<file path="src/rtl/sig_frame_decoder_if.sv">
// Stream bundle for the frame decoder: word input side and payload FIFO output side.
// The decoder takes the slave view; the producer/consumer pair takes the master view.
interface sig_frame_decoder_if #(
    parameter int DATA_W = 6
);
    logic              in_valid;
    logic              in_ready;
    logic [DATA_W+2:0] in_data;
    logic              out_valid;
    logic              out_ready;
    logic [DATA_W-1:0] out_data;
    logic              out_err;

    modport master (
        output in_valid, in_data, out_ready,
        input  in_ready, out_valid, out_data, out_err
    );

    modport slave (
        input  in_valid, in_data, out_ready,
        output in_ready, out_valid, out_data, out_err
    );
endinterface

</file>
<file path="src/rtl/sig_frame_decoder.sv">
// Framed-symbol decoder: marker/parity checks, HUNT/SYNC lock tracking,
// show-ahead payload FIFO and a saturating bad-word counter.
//
// state   | meaning
// --------+---------------------------------------------------------------
// ST_HUNT | searching for lock; accepted words are checked and discarded
// ST_SYNC | locked; accepted words are pushed into the output FIFO
module sig_frame_decoder #(
    parameter int DATA_W = 6,
    parameter int DEPTH  = 4,
    parameter int LOCK_N = 3,
    parameter int LOSS_N = 2,
    parameter int CNT_W  = 8
) (
    input  logic                 clk,
    input  logic                 rst_n,
    sig_frame_decoder_if.slave   bus,
    input  logic [1:0]           i_mode,
    input  logic                 i_drop_err,
    input  logic                 i_err_clr,
    output logic                 o_locked,
    output logic [CNT_W-1:0]     o_err_count
);
    localparam int IN_W = DATA_W + 3;
    localparam int AW   = $clog2(DEPTH);
    localparam int CW   = AW + 1;
    localparam int GR_W = $clog2(LOCK_N + 1);
    localparam int BR_W = $clog2(LOSS_N + 1);

    localparam logic [0:0]      ST_HUNT   = 1'b0;
    localparam logic [0:0]      ST_SYNC   = 1'b1;
    localparam logic [CW-1:0]   FULL_CNT  = CW'(DEPTH);
    localparam logic [GR_W-1:0] LOCK_LAST = GR_W'(LOCK_N - 1);
    localparam logic [BR_W-1:0] LOSS_LAST = BR_W'(LOSS_N - 1);

    logic [0:0]        r_state;
    logic [GR_W-1:0]   r_good_run;
    logic [BR_W-1:0]   r_bad_run;
    logic [DATA_W:0]   r_mem [DEPTH];
    logic [AW-1:0]     r_wr_ptr;
    logic [AW-1:0]     r_rd_ptr;
    logic [CW-1:0]     r_count;
    logic [CNT_W-1:0]  r_err_count;

    logic              w_marker_err;
    logic              w_parity_err;
    logic              w_bad;
    logic              w_full;
    logic              w_empty;
    logic              w_accept;
    logic              w_push;
    logic              w_pop;
    logic [DATA_W-1:0] w_payload;
    logic [DATA_W:0]   w_head;

    assign w_marker_err = !bus.in_data[IN_W-1] | !bus.in_data[0];
    assign w_parity_err = ^bus.in_data[IN_W-2:1];
    assign w_payload    = bus.in_data[IN_W-2:2];

    always_comb begin
        w_bad = 1'b0;
        case (i_mode)
            2'd0:    w_bad = 1'b0;
            2'd1:    w_bad = w_marker_err;
            default: w_bad = w_marker_err | w_parity_err;
        endcase
    end

    assign w_full   = (r_count == FULL_CNT);
    assign w_empty  = (r_count == '0);
    assign w_accept = bus.in_valid && bus.in_ready;
    assign w_push   = w_accept && (r_state == ST_SYNC) && !(w_bad && i_drop_err);
    assign w_pop    = bus.out_valid && bus.out_ready;

    // in_ready is gated by rst_n directly so it reads 0 throughout reset
    assign bus.in_ready = rst_n && !w_full;

    always_ff @(posedge clk) begin
        if (!rst_n) begin
            r_state    <= ST_HUNT;
            r_good_run <= '0;
            r_bad_run  <= '0;
        end else if (w_accept) begin
            if (r_state == ST_HUNT) begin
                if (w_bad) begin
                    r_good_run <= '0;
                end else if (r_good_run == LOCK_LAST) begin
                    r_state    <= ST_SYNC;
                    r_good_run <= '0;
                    r_bad_run  <= '0;
                end else begin
                    r_good_run <= r_good_run + 1'b1;
                end
            end else begin
                if (!w_bad) begin
                    r_bad_run <= '0;
                end else if (r_bad_run == LOSS_LAST) begin
                    r_state    <= ST_HUNT;
                    r_good_run <= '0;
                    r_bad_run  <= '0;
                end else begin
                    r_bad_run <= r_bad_run + 1'b1;
                end
            end
        end
    end

    // Storage carries no reset; emptiness is tracked by r_count alone
    always_ff @(posedge clk) begin
        if (w_push) begin
            r_mem[r_wr_ptr] <= {w_bad, w_payload};
        end
    end

    always_ff @(posedge clk) begin
        if (!rst_n) begin
            r_wr_ptr <= '0;
            r_rd_ptr <= '0;
            r_count  <= '0;
        end else begin
            if (w_push) begin
                r_wr_ptr <= r_wr_ptr + 1'b1;
            end
            if (w_pop) begin
                r_rd_ptr <= r_rd_ptr + 1'b1;
            end
            case ({w_push, w_pop})
                2'b10:   r_count <= r_count + 1'b1;
                2'b01:   r_count <= r_count - 1'b1;
                default: r_count <= r_count;
            endcase
        end
    end

    always_ff @(posedge clk) begin
        if (!rst_n) begin
            r_err_count <= '0;
        end else if (i_err_clr) begin
            r_err_count <= '0;
        end else if (w_accept && w_bad && !(&r_err_count)) begin
            r_err_count <= r_err_count + 1'b1;
        end
    end

    assign w_head        = r_mem[r_rd_ptr];
    assign bus.out_valid = !w_empty;
    assign bus.out_data  = w_empty ? '0 : w_head[DATA_W-1:0];
    assign bus.out_err   = !w_empty && w_head[DATA_W];
    assign o_locked      = (r_state == ST_SYNC);
    assign o_err_count   = r_err_count;
endmodule

</file>
<file path="src/flat_wrapper.sv">
// flat-port wrapper written by rule: the top's interface ports become plain ports
module sig_frame_decoder_flat 
#(
    parameter int DATA_W = 6,
    parameter int DEPTH  = 4,
    parameter int LOCK_N = 3,
    parameter int LOSS_N = 2,
    parameter int CNT_W  = 8
)
  (clk, rst_n, i_mode, i_drop_err, i_err_clr, o_locked, o_err_count, bus_in_valid, bus_in_data, bus_out_ready, bus_in_ready, bus_out_valid, bus_out_data, bus_out_err);
  sig_frame_decoder_if #(.DATA_W(DATA_W)) bus_i ();
  input  logic clk;
  input  logic rst_n;
  input  logic [1:0] i_mode;
  input  logic i_drop_err;
  input  logic i_err_clr;
  output logic o_locked;
  output logic [CNT_W-1:0] o_err_count;
  input wire logic [$bits(bus_i.in_valid)-1:0] bus_in_valid;
  input wire logic [$bits(bus_i.in_data)-1:0] bus_in_data;
  input wire logic [$bits(bus_i.out_ready)-1:0] bus_out_ready;
  output wire logic [$bits(bus_i.in_ready)-1:0] bus_in_ready;
  output wire logic [$bits(bus_i.out_valid)-1:0] bus_out_valid;
  output wire logic [$bits(bus_i.out_data)-1:0] bus_out_data;
  output wire logic [$bits(bus_i.out_err)-1:0] bus_out_err;
  assign bus_i.in_valid = bus_in_valid;
  assign bus_i.in_data = bus_in_data;
  assign bus_i.out_ready = bus_out_ready;
  assign bus_in_ready = bus_i.in_ready;
  assign bus_out_valid = bus_i.out_valid;
  assign bus_out_data = bus_i.out_data;
  assign bus_out_err = bus_i.out_err;
  sig_frame_decoder #(.DATA_W(DATA_W), .DEPTH(DEPTH), .LOCK_N(LOCK_N), .LOSS_N(LOSS_N), .CNT_W(CNT_W)) u_core (.clk(clk), .rst_n(rst_n), .bus(bus_i), .i_mode(i_mode), .i_drop_err(i_drop_err), .i_err_clr(i_err_clr), .o_locked(o_locked), .o_err_count(o_err_count));
endmodule
</file>
<file path="config.mk">
export PLATFORM = ihp-sg13g2
export DESIGN_NAME = sig_frame_decoder_flat
export DESIGN_NICKNAME = d
export VERILOG_FILES = /design/src/rtl/sig_frame_decoder_if.sv /design/src/rtl/sig_frame_decoder.sv /design/src/flat_wrapper.sv
export SDC_FILE = /design/constraint.sdc
export NUM_CORES = 1
export LEC_CHECK = 0
export CORE_MARGIN = 30
export CORE_UTILIZATION = 57
export CTS_BUF_LIST = sg13g2_buf_4 sg13g2_buf_8
export DETAILED_ROUTE_END_ITERATION = 10
export DONT_BUFFER_PORTS = 1
export PLACE_DENSITY = 0.84
export SKIP_CTS_REPAIR_TIMING = 1
export SYNTH_ARGS = -nofsm -noshare
export SYNTH_HDL_FRONTEND = slang
export SYNTH_SLANG_ARGS = --single-unit
</file>
<file path="constraint.sdc">
create_clock -name clk -period 1.38 [get_ports clk]
set_input_delay 0.276 -clock clk [delete_from_list [all_inputs] [get_ports clk]]
set_output_delay 0.276 -clock clk [all_outputs]
set_load 0.05 [all_outputs]
</file>
==> run_summary.xml, run 1 <==
<?xml version="1.0" encoding="UTF-8"?>
<metrics>
  <group name="logic_synthesis">
    <metric name="yosys.area.top_type_share" unit="%">52.4</metric>
    <metric name="netlist-cell-type-count" unit="">31</metric>
    <metric name="synth_seq_cells" unit="">50</metric>
    <metric name="synth_area_per_cell" unit="sq um">20.1</metric>
    <metric name="synth_warn" unit="">1</metric>
    <metric name="synth_area" unit="sq um">4670</metric>
    <metric name="postSynthCellCount" unit="">233</metric>
    <metric name="ys.flop_type" unit="">sg13g2_dfrbpq_1</metric>
    <metric name="yosysTopAreaCell" unit="">sg13g2_dfrbpq_1</metric>
    <metric name="share_of_synthesized_area_occupied_by_flip_flops_and_latches" unit="%">52.4</metric>
    <metric name="post_synth_main_area_contributors" unit="">sg13g2_dfrbpq_1 52%, sg13g2_mux2_1 12%, sg13g2_mux4_1 5.7%</metric>
  </group>
  <group name="cts">
    <metric name="worst_skew_pair.late_latency" unit="ns">0.23</metric>
    <metric name="clk_pin_slew_worst_paths" unit="ns">0.05</metric>
    <metric name="cts-root-buf" unit="">sg13g2_buf_4</metric>
    <metric name="clock_sinks" unit="">50</metric>
    <metric name="cts_made_buffers" unit="">9</metric>
    <metric name="cts_max_path_buffers" unit="">2</metric>
    <metric name="cts_tree" unit="">done</metric>
    <metric name="htreeDepth" unit="">3</metric>
  </group>
  <group name="route">
    <metric name="vias_per_cell" unit="">5.70</metric>
    <metric name="drtIter0Drc" unit="">165</metric>
    <metric name="drt_first_pass_iters" unit="">4</metric>
    <metric name="drt-wirelength-per-cell" unit="um">24.9</metric>
    <metric name="detailroute.via_count" unit="">1858</metric>
    <metric name="detail_route.wirelength" unit="mm">8.12</metric>
    <metric name="post-route-drc-count" unit="">0</metric>
    <metric name="ant_nets" unit="">0</metric>
  </group>
  <group name="final_layout">
    <metric name="antenna_cells" unit="">0</metric>
    <metric name="multi_input_comb_area" unit="sq um">2070</metric>
    <metric name="final_net_count" unit="">339</metric>
    <metric name="register_area" unit="sq um">2450</metric>
    <metric name="area_growth_syn_to_layout" unit="%">17.2</metric>
    <metric name="post-route-cell-area" unit="sq um">5480</metric>
    <metric name="filler_cell_count" unit="">367</metric>
    <metric name="post_route_cells_drive_above_1_share" unit="%">9.82</metric>
  </group>
  <group name="sta">
    <metric name="finalCritPeriodShare" unit="%">94.9</metric>
    <metric name="hold_violations" unit="">0</metric>
    <metric name="unrepaired_setup_endpoints_after_global_routing" unit="">no</metric>
    <metric name="final-max-slew-violation-count" unit="">0</metric>
    <metric name="tightestPinTransition" unit="ns">0.334</metric>
    <metric name="number_of_max_fanout_violations_in_the_final_report" unit="">0</metric>
    <metric name="max_slew_margin" unit="%">86.7</metric>
    <metric name="setup-violations-final" unit="">0</metric>
    <metric name="min_period" unit="ns">1.31</metric>
    <metric name="setup_total_negative_slack" unit="ns">0</metric>
    <metric name="setup_slack" unit="ns">0.0705</metric>
    <metric name="fin_skew" unit="ns">0.00709</metric>
    <metric name="max_clock_freq" unit="MHz">764</metric>
  </group>
  <group name="worst_setup_path">
    <metric name="cell_chain_critical_path" unit="">buf_4 -&gt; mux4_1 -&gt; nor2b_1 -&gt; buf_2</metric>
    <metric name="criticalPathCategory" unit="">reg -&gt; out</metric>
    <metric name="crit_slowest_cell" unit="">sg13g2_mux4_1</metric>
    <metric name="critPathLaunchType" unit="">register</metric>
    <metric name="crit_path_largest_cell_delay" unit="ns">0.25</metric>
    <metric name="critical_path_required" unit="ns">1.10</metric>
    <metric name="path_max_fanout" unit="">7</metric>
    <metric name="worst_setup_path_end_kind" unit="">output port</metric>
    <metric name="critical_path_arrival" unit="ns">1.03</metric>
  </group>
  <group name="placed_design">
    <metric name="worst_setup_slack_before_clock_tree_synthesis" unit="ns">-0.0699</metric>
    <metric name="numPortBuffers" unit="">0</metric>
    <metric name="gp_congestion" unit="">0.511</metric>
    <metric name="post_dp_cell_area" unit="sq um">5300</metric>
    <metric name="dp.final_hpwl" unit="mm">6.44</metric>
  </group>
  <group name="die">
    <metric name="floorplan.initialDensity" unit="%">59.6</metric>
    <metric name="pin_count" unit="">35</metric>
    <metric name="dieArea" unit="sq um">22700</metric>
    <metric name="die_x" unit="um">151</metric>
    <metric name="core-area" unit="sq um">7850</metric>
    <metric name="tap-cell-count" unit="">0</metric>
    <metric name="chipHeight" unit="um">151</metric>
    <metric name="rows" unit="">23</metric>
  </group>
  <group name="grt">
    <metric name="first_pass_grt_wire_length" unit="mm">12.9</metric>
    <metric name="grt_util_all_layers" unit="%">5.14</metric>
    <metric name="number_of_antenna_violations_at_the_first_check_in_global_routing" unit="">0</metric>
    <metric name="vias_in_the_first_global_route" unit="">2005</metric>
    <metric name="total_congestion_overflow_after_global_routing" unit="">0</metric>
    <metric name="grt_max_degree" unit="">13</metric>
  </group>
  <group name="run_status">
    <metric name="status" unit="">finished clean</metric>
  </group>
  <group name="power_and_ir_drop">
    <metric name="p_per_area" unit="nW/um^2">585</metric>
    <metric name="p_leak" unit="uW">0.174</metric>
    <metric name="ir_drop" unit="mV">4.61</metric>
  </group>
  <group name="hold_path">
    <metric name="hp_class" unit="">in -&gt; reg</metric>
  </group>
  <group name="flow_run">
    <metric name="max_cap_viol_count" unit="">0</metric>
  </group>
</metrics>
## Yosys cell counts (4+ instances only)
library cell	number
sg13g2_dfrbpq_1	50
sg13g2_nand2_1	20
sg13g2_xnor2_1	7
sg13g2_a21oi_1	11
sg13g2_nand4_1	4
sg13g2_o21ai_1	11
sg13g2_nor2b_1	8
sg13g2_a221oi_1	6
sg13g2_mux4_1	7
sg13g2_inv_1	8
sg13g2_xor2_1	4
sg13g2_nand3_1	7
sg13g2_nor2_1	15
sg13g2_mux2_1	30
sg13g2_and2_1	7
sg13g2_buf_1	7
## cells in the final DEF, fill, tap and decap left out, types with 8 or more instances in the layout
cell             Yosys  routed
sg13g2_nor2b_1       8       8
sg13g2_mux2_1       30      30
sg13g2_inv_1         8      14
sg13g2_buf_2         2      12
sg13g2_tiehi         1      50
sg13g2_o21ai_1      11      11
sg13g2_buf_1         7      21
sg13g2_a21oi_1      11      11
sg13g2_nor2_1       15      15
sg13g2_buf_4         2      14
sg13g2_dfrbpq_1     50      48
sg13g2_nand2_1      20      20
## layout make-up
| class | instances | share of cell area, % |
|---|---|---|
| clock buffers | 9 | 2.38 |
| clock inverters | 6 | 0.596 |
| inverters | 8 | 0.795 |
| multi-input cells | 163 | 37.9 |
| flip-flops and latches | 50 | 44.8 |
| tie cells | 50 | 6.62 |
| repair buffers | 40 | 6.96 |
## metrics by stage
step	total power [uW]	cells	hold WS (ns)	utilization [%]
3_5_place_dp	2650	311	0.288	67.6
6_report	3200	326	0.143	69.8
2_1_floorplan	2510	282	0.258	-
5_1_grt	3320	326	0.141	69.8
3_3_place_gp	2630	311	0.270	67.6
4_1_cts	3210	326	0.134	69.7
## sequential cells by signal (all words and copies together) (netlist names), named ones only
name                cells
u_core.r_count          3
u_core.o_locked         1
u_core.r_wr_ptr         2
u_core.r_rd_ptr         2
u_core.r_bad_run        2
u_core.r_good_run       2
u_core.o_err_count      8
u_core.r_mem           28
## path summary, 6_finish.rpt
path / startpoint / to / slack [ns] / cells past startpoint
setup / recovery: register / bus_out_data[0] / 0.07 / 4
hold / removal: rst_n / u_core.r_count[2] / 0.14 / 2
setup reg to reg: u_core.r_count[1] / u_core.r_mem[3][3] / 0.15 / 8
hold reg to reg: u_core.r_bad_run[1] / u_core.r_bad_run[1] / 0.30 / 2
## where the power goes
group          total (uW)  internal, uW  switching [uW]
clock                 569           254             316
sequential           2070          2040            34.9
combinational         560           272             287
total                3200          2570             638
## metal layers
metal	up-vias	track usage, %	routed length [um]
Metal1	1008	-	-
Metal3	36	7.61	3290
Metal4	0	0.0822	185
Metal5	-	0	0
Metal2	814	13.6	4650
## worst max-delay path, delay by kind of cell, from the launching register on
kind	cells	cell delay, ns
simple gates	1	0.08
flops	1	0.18
buf+inv	2	0.29
mux	1	0.25
## logic make-up (layout without fill, tap and decap cells)
group / Yosys count / count (layout) / synth area share (%)
simple gates: 84 / 84 / 16.7
flops: 50 / 50 / 52.4
mux: 37 / 37 / 17.4
compound gates: 31 / 31 / 6.95
buf+inv: 19 / 63 / 3.03
xor+xnor: 11 / 11 / 3.42
other cells: 1 / 50 / 0.155
Note: power is estimated with default switching activity, not from simulation.
==> run 2: changes to the inputs <==
Settings changed: ABC_AREA set to 1.
==> run 2 against run 1 <==
  * Routed wire length up 1.3%
  * Final cell count up 26%
  * Largest cell class unchanged
  * First-iteration DRC count down 20%
  * Sequential cell count unchanged
==> run_summary.xml, run 2 <==
<?xml version="1.0" encoding="UTF-8"?>
<metrics>
  <group name="die">
    <metric name="die_x" unit="um">150</metric>
    <metric name="pin_count" unit="">35</metric>
    <metric name="rows" unit="">23</metric>
    <metric name="floorplan.initialDensity" unit="%">59.5</metric>
    <metric name="dieArea" unit="sq um">22600</metric>
    <metric name="tap-cell-count" unit="">0</metric>
    <metric name="core-area" unit="sq um">7800</metric>
    <metric name="chipHeight" unit="um">150</metric>
  </group>
  <group name="grt">
    <metric name="vias_in_the_first_global_route" unit="">2134</metric>
    <metric name="total_congestion_overflow_after_global_routing" unit="">0</metric>
    <metric name="grt_util_all_layers" unit="%">5.24</metric>
    <metric name="first_pass_grt_wire_length" unit="mm">13.1</metric>
    <metric name="number_of_antenna_violations_at_the_first_check_in_global_routing" unit="">0</metric>
    <metric name="grt_max_degree" unit="">9</metric>
  </group>
  <group name="final_layout">
    <metric name="final_net_count" unit="">424</metric>
    <metric name="largest_reg_flops" unit="">28</metric>
    <metric name="antenna_cells" unit="">0</metric>
    <metric name="stdcell_count" unit="">411</metric>
    <metric name="post_route_cells_drive_above_1_share" unit="%">11.9</metric>
    <metric name="filler_cell_count" unit="">399</metric>
    <metric name="post-route-cell-area" unit="sq um">5550</metric>
    <metric name="max_flop_register" unit="">u_core.r_mem</metric>
    <metric name="postLayoutCoreUtil" unit="%">71.1</metric>
    <metric name="area_growth_syn_to_layout" unit="%">19.4</metric>
    <metric name="layout.cells.most_common_list" unit="">55 x sg13g2_nand2_1, 50 x sg13g2_tiehi, 49 x sg13g2_dfrbpq_1</metric>
    <metric name="layout_commonest_cell" unit="">sg13g2_nand2_1</metric>
  </group>
  <group name="cts">
    <metric name="cts-root-buf" unit="">sg13g2_buf_4</metric>
    <metric name="cts_tree" unit="">done</metric>
    <metric name="htreeDepth" unit="">3</metric>
    <metric name="worst_skew_pair.late_latency" unit="ns">0.23</metric>
    <metric name="cts_max_path_buffers" unit="">2</metric>
    <metric name="cts_made_buffers" unit="">9</metric>
    <metric name="clk_pin_slew_worst_paths" unit="ns">0.05</metric>
    <metric name="clock_sinks" unit="">50</metric>
  </group>
  <group name="sta">
    <metric name="setup_slack" unit="ns">0.0905</metric>
    <metric name="max_slew_margin" unit="%">88.0</metric>
    <metric name="hold_violations" unit="">0</metric>
    <metric name="fin_skew" unit="ns">0.00388</metric>
    <metric name="number_of_max_fanout_violations_in_the_final_report" unit="">0</metric>
    <metric name="finalCritPeriodShare" unit="%">93.4</metric>
    <metric name="tightestPinTransition" unit="ns">0.301</metric>
    <metric name="setup-violations-final" unit="">0</metric>
    <metric name="min_period" unit="ns">1.29</metric>
    <metric name="max_clock_freq" unit="MHz">775</metric>
    <metric name="final-max-slew-violation-count" unit="">0</metric>
  </group>
  <group name="logic_synthesis">
    <metric name="yosysTopAreaCell" unit="">sg13g2_dfrbpq_1</metric>
    <metric name="postSynthCellCount" unit="">311</metric>
    <metric name="synth_warn" unit="">1</metric>
    <metric name="synth_area_per_cell" unit="sq um">14.9</metric>
    <metric name="netlist_top_cells_count" unit="">57 x sg13g2_nand2_1, 50 x sg13g2_dfrbpq_1, 34 x sg13g2_o21ai_1, 33 x sg13g2_inv_1, 31 x sg13g2_a21oi_1</metric>
    <metric name="yosys.area.top_type_share" unit="%">52.7</metric>
    <metric name="ys.flop_type" unit="">sg13g2_dfrbpq_1</metric>
    <metric name="netlist-cell-type-count" unit="">25</metric>
    <metric name="synth.most_common_cell" unit="">sg13g2_nand2_1</metric>
    <metric name="synth_area" unit="sq um">4650</metric>
    <metric name="share_of_synthesized_area_occupied_by_flip_flops_and_latches" unit="%">52.7</metric>
    <metric name="synth_seq_cells" unit="">50</metric>
    <metric name="post_synth_main_area_contributors" unit="">sg13g2_dfrbpq_1 53%, sg13g2_nand2_1 8.9%, sg13g2_o21ai_1 6.6%</metric>
  </group>
  <group name="worst_setup_path">
    <metric name="reg2reg_setup_slack" unit="ns">0.12</metric>
    <metric name="criticalPathCategory" unit="">reg -&gt; out</metric>
    <metric name="path_depth" unit="">5</metric>
    <metric name="r2r-end" unit="">u_core.r_mem[1][4]</metric>
    <metric name="most_frequent_cell_on_the_critical_path" unit="">sg13g2_a21oi_1</metric>
    <metric name="crit_end" unit="">bus_out_err</metric>
    <metric name="critical_path_arrival" unit="ns">1.01</metric>
    <metric name="crit_path_largest_cell_delay" unit="ns">0.19</metric>
    <metric name="cp_num_buf_inv" unit="">2</metric>
    <metric name="critPathLaunchType" unit="">register</metric>
    <metric name="r2r-start" unit="">u_core.r_count[1]</metric>
    <metric name="worst_setup_path_end_kind" unit="">output port</metric>
    <metric name="path_max_fanout" unit="">8</metric>
    <metric name="critical_path_required" unit="ns">1.10</metric>
    <metric name="logic_depth_of_the_worst_register_to_register_path" unit="">9</metric>
    <metric name="cp_top_family" unit="">buffers and inverters</metric>
    <metric name="crit_slowest_cell" unit="">sg13g2_dfrbpq_1</metric>
    <metric name="cell_chain_critical_path" unit="">buf_1 -&gt; a21oi_1 -&gt; o21ai_1 -&gt; a21oi_1 -&gt; buf_4</metric>
  </group>
  <group name="hold_path">
    <metric name="hp_class" unit="">in -&gt; reg</metric>
  </group>
  <group name="route">
    <metric name="detailroute.via_count" unit="">2170</metric>
    <metric name="post-route-drc-count" unit="">0</metric>
    <metric name="drt-wirelength-per-cell" unit="um">20.0</metric>
    <metric name="vias_per_cell" unit="">5.28</metric>
    <metric name="ant_nets" unit="">0</metric>
    <metric name="drt_first_pass_iters" unit="">4</metric>
    <metric name="detail_route.wirelength" unit="mm">8.23</metric>
    <metric name="drtIter0Drc" unit="">132</metric>
  </group>
  <group name="power_and_ir_drop">
    <metric name="switching_power" unit="uW">1060</metric>
    <metric name="sequentialPowerShare" unit="%">57.5</metric>
    <metric name="cellInternalPower" unit="uW">2750</metric>
    <metric name="combPwrFrac" unit="%">27.6</metric>
    <metric name="ir_drop" unit="mV">6.35</metric>
    <metric name="switching_share" unit="%">27.8</metric>
    <metric name="pwr-share-clk" unit="%">15.0</metric>
    <metric name="p_per_area" unit="nW/um^2">686</metric>
    <metric name="p_leak" unit="uW">0.162</metric>
    <metric name="design_power_total" unit="uW">3800</metric>
  </group>
  <group name="flow_run">
    <metric name="max_cap_viol_count" unit="">0</metric>
  </group>
  <group name="placed_design">
    <metric name="place.detailed.instances" unit="">394</metric>
    <metric name="gp_congestion" unit="">0.482</metric>
    <metric name="dp.final_hpwl" unit="mm">6.74</metric>
    <metric name="worst_setup_slack_before_clock_tree_synthesis" unit="ns">-0.0495</metric>
    <metric name="post_dp_cell_area" unit="sq um">5310</metric>
    <metric name="numPortBuffers" unit="">0</metric>
  </group>
  <group name="run_status">
    <metric name="status" unit="">finished clean</metric>
  </group>
</metrics>
## run 2: cell types whose count changed after synthesis, sizes merged, moves of 6 or more
cell    change
nand2      +42
mux2       -30
inv        +28
o21ai      +23
a21oi      +21
nand2b     +13
nor2       +12
nand3       +9
and2        -7
mux4        -7
nor3        +7
a221oi      -6
## run 2: layout make-up
cell class                      count  area (sq um)  share of cell area (%)
Sequential cell                    50          2450                    44.2
Multi-Input combinational cell    216          1930                    34.9
Timing Repair Buffer               44           430                    7.75
Tie cell                           50           363                    6.54
Inverter                           36           207                    3.73
Clock buffer                        9           131                    2.35
Clock inverter                      6          32.7                   0.589
## run 2: worst min path at each step
stage,startpoint,slack [ns],depth (start not counted),endpoint
6_report,rst_n,0.13,2,u_core.r_good_run[0]
3_3_place_gp,u_core.r_bad_run[1],0.27,2,u_core.r_bad_run[1]
3_5_place_dp,u_core.r_mem[1][0],0.28,2,u_core.r_mem[1][0]
4_1_cts,rst_n,0.12,2,u_core.r_count[1]
5_1_grt,rst_n,0.11,2,u_core.r_count[2]
2_1_floorplan,u_core.r_bad_run[1],0.25,2,u_core.r_bad_run[1]
## run 2: cells by family after synthesis
family,synth area share (%)
compound gates,13.3
xor+xnor,2.81
buf+inv,5.97
flops,52.7
other cells,0.156
simple gates,25.1
## run 2: per-stage QoR
step	hold slack, ns	setup TNS [ns]
after global placement	0.270	0
after floorplan	0.254	0
after CTS	0.124	-0.132
after global routing	0.115	-0.00704
final	0.133	0
after detailed placement	0.281	-0.720
## run 2: power by group through the flow
| stage | Combinational, uW | Clock (uW) | Sequential [uW] |
|---|---|---|---|
| after CTS | 987 | 585 | 2180 |
| after detailed placement | 983 | 0 | 2210 |
| final | 1050 | 569 | 2190 |
| after floorplan | 691 | 0 | 2200 |
| after global routing | 1160 | 624 | 2190 |
| after global placement | 962 | 0 | 2200 |
## run 2: metal layers
metal / track usage [%] / up-vias / wire length, um
Metal1: - / 1191 / -
Metal2: 14.7 / 936 / 4930
Metal3: 7.06 / 43 / 3010
Metal4: 0.0411 / 0 / 289
Metal5: 0 / - / 0
## run 2: worst register-to-register path: cells and delay by family (launching register included)
kind | cells | stage delay [ns]
simple gates | 6 | 0.63
flops | 1 | 0.22
compound gates | 2 | 0.18
buf+inv | 1 | 0.12
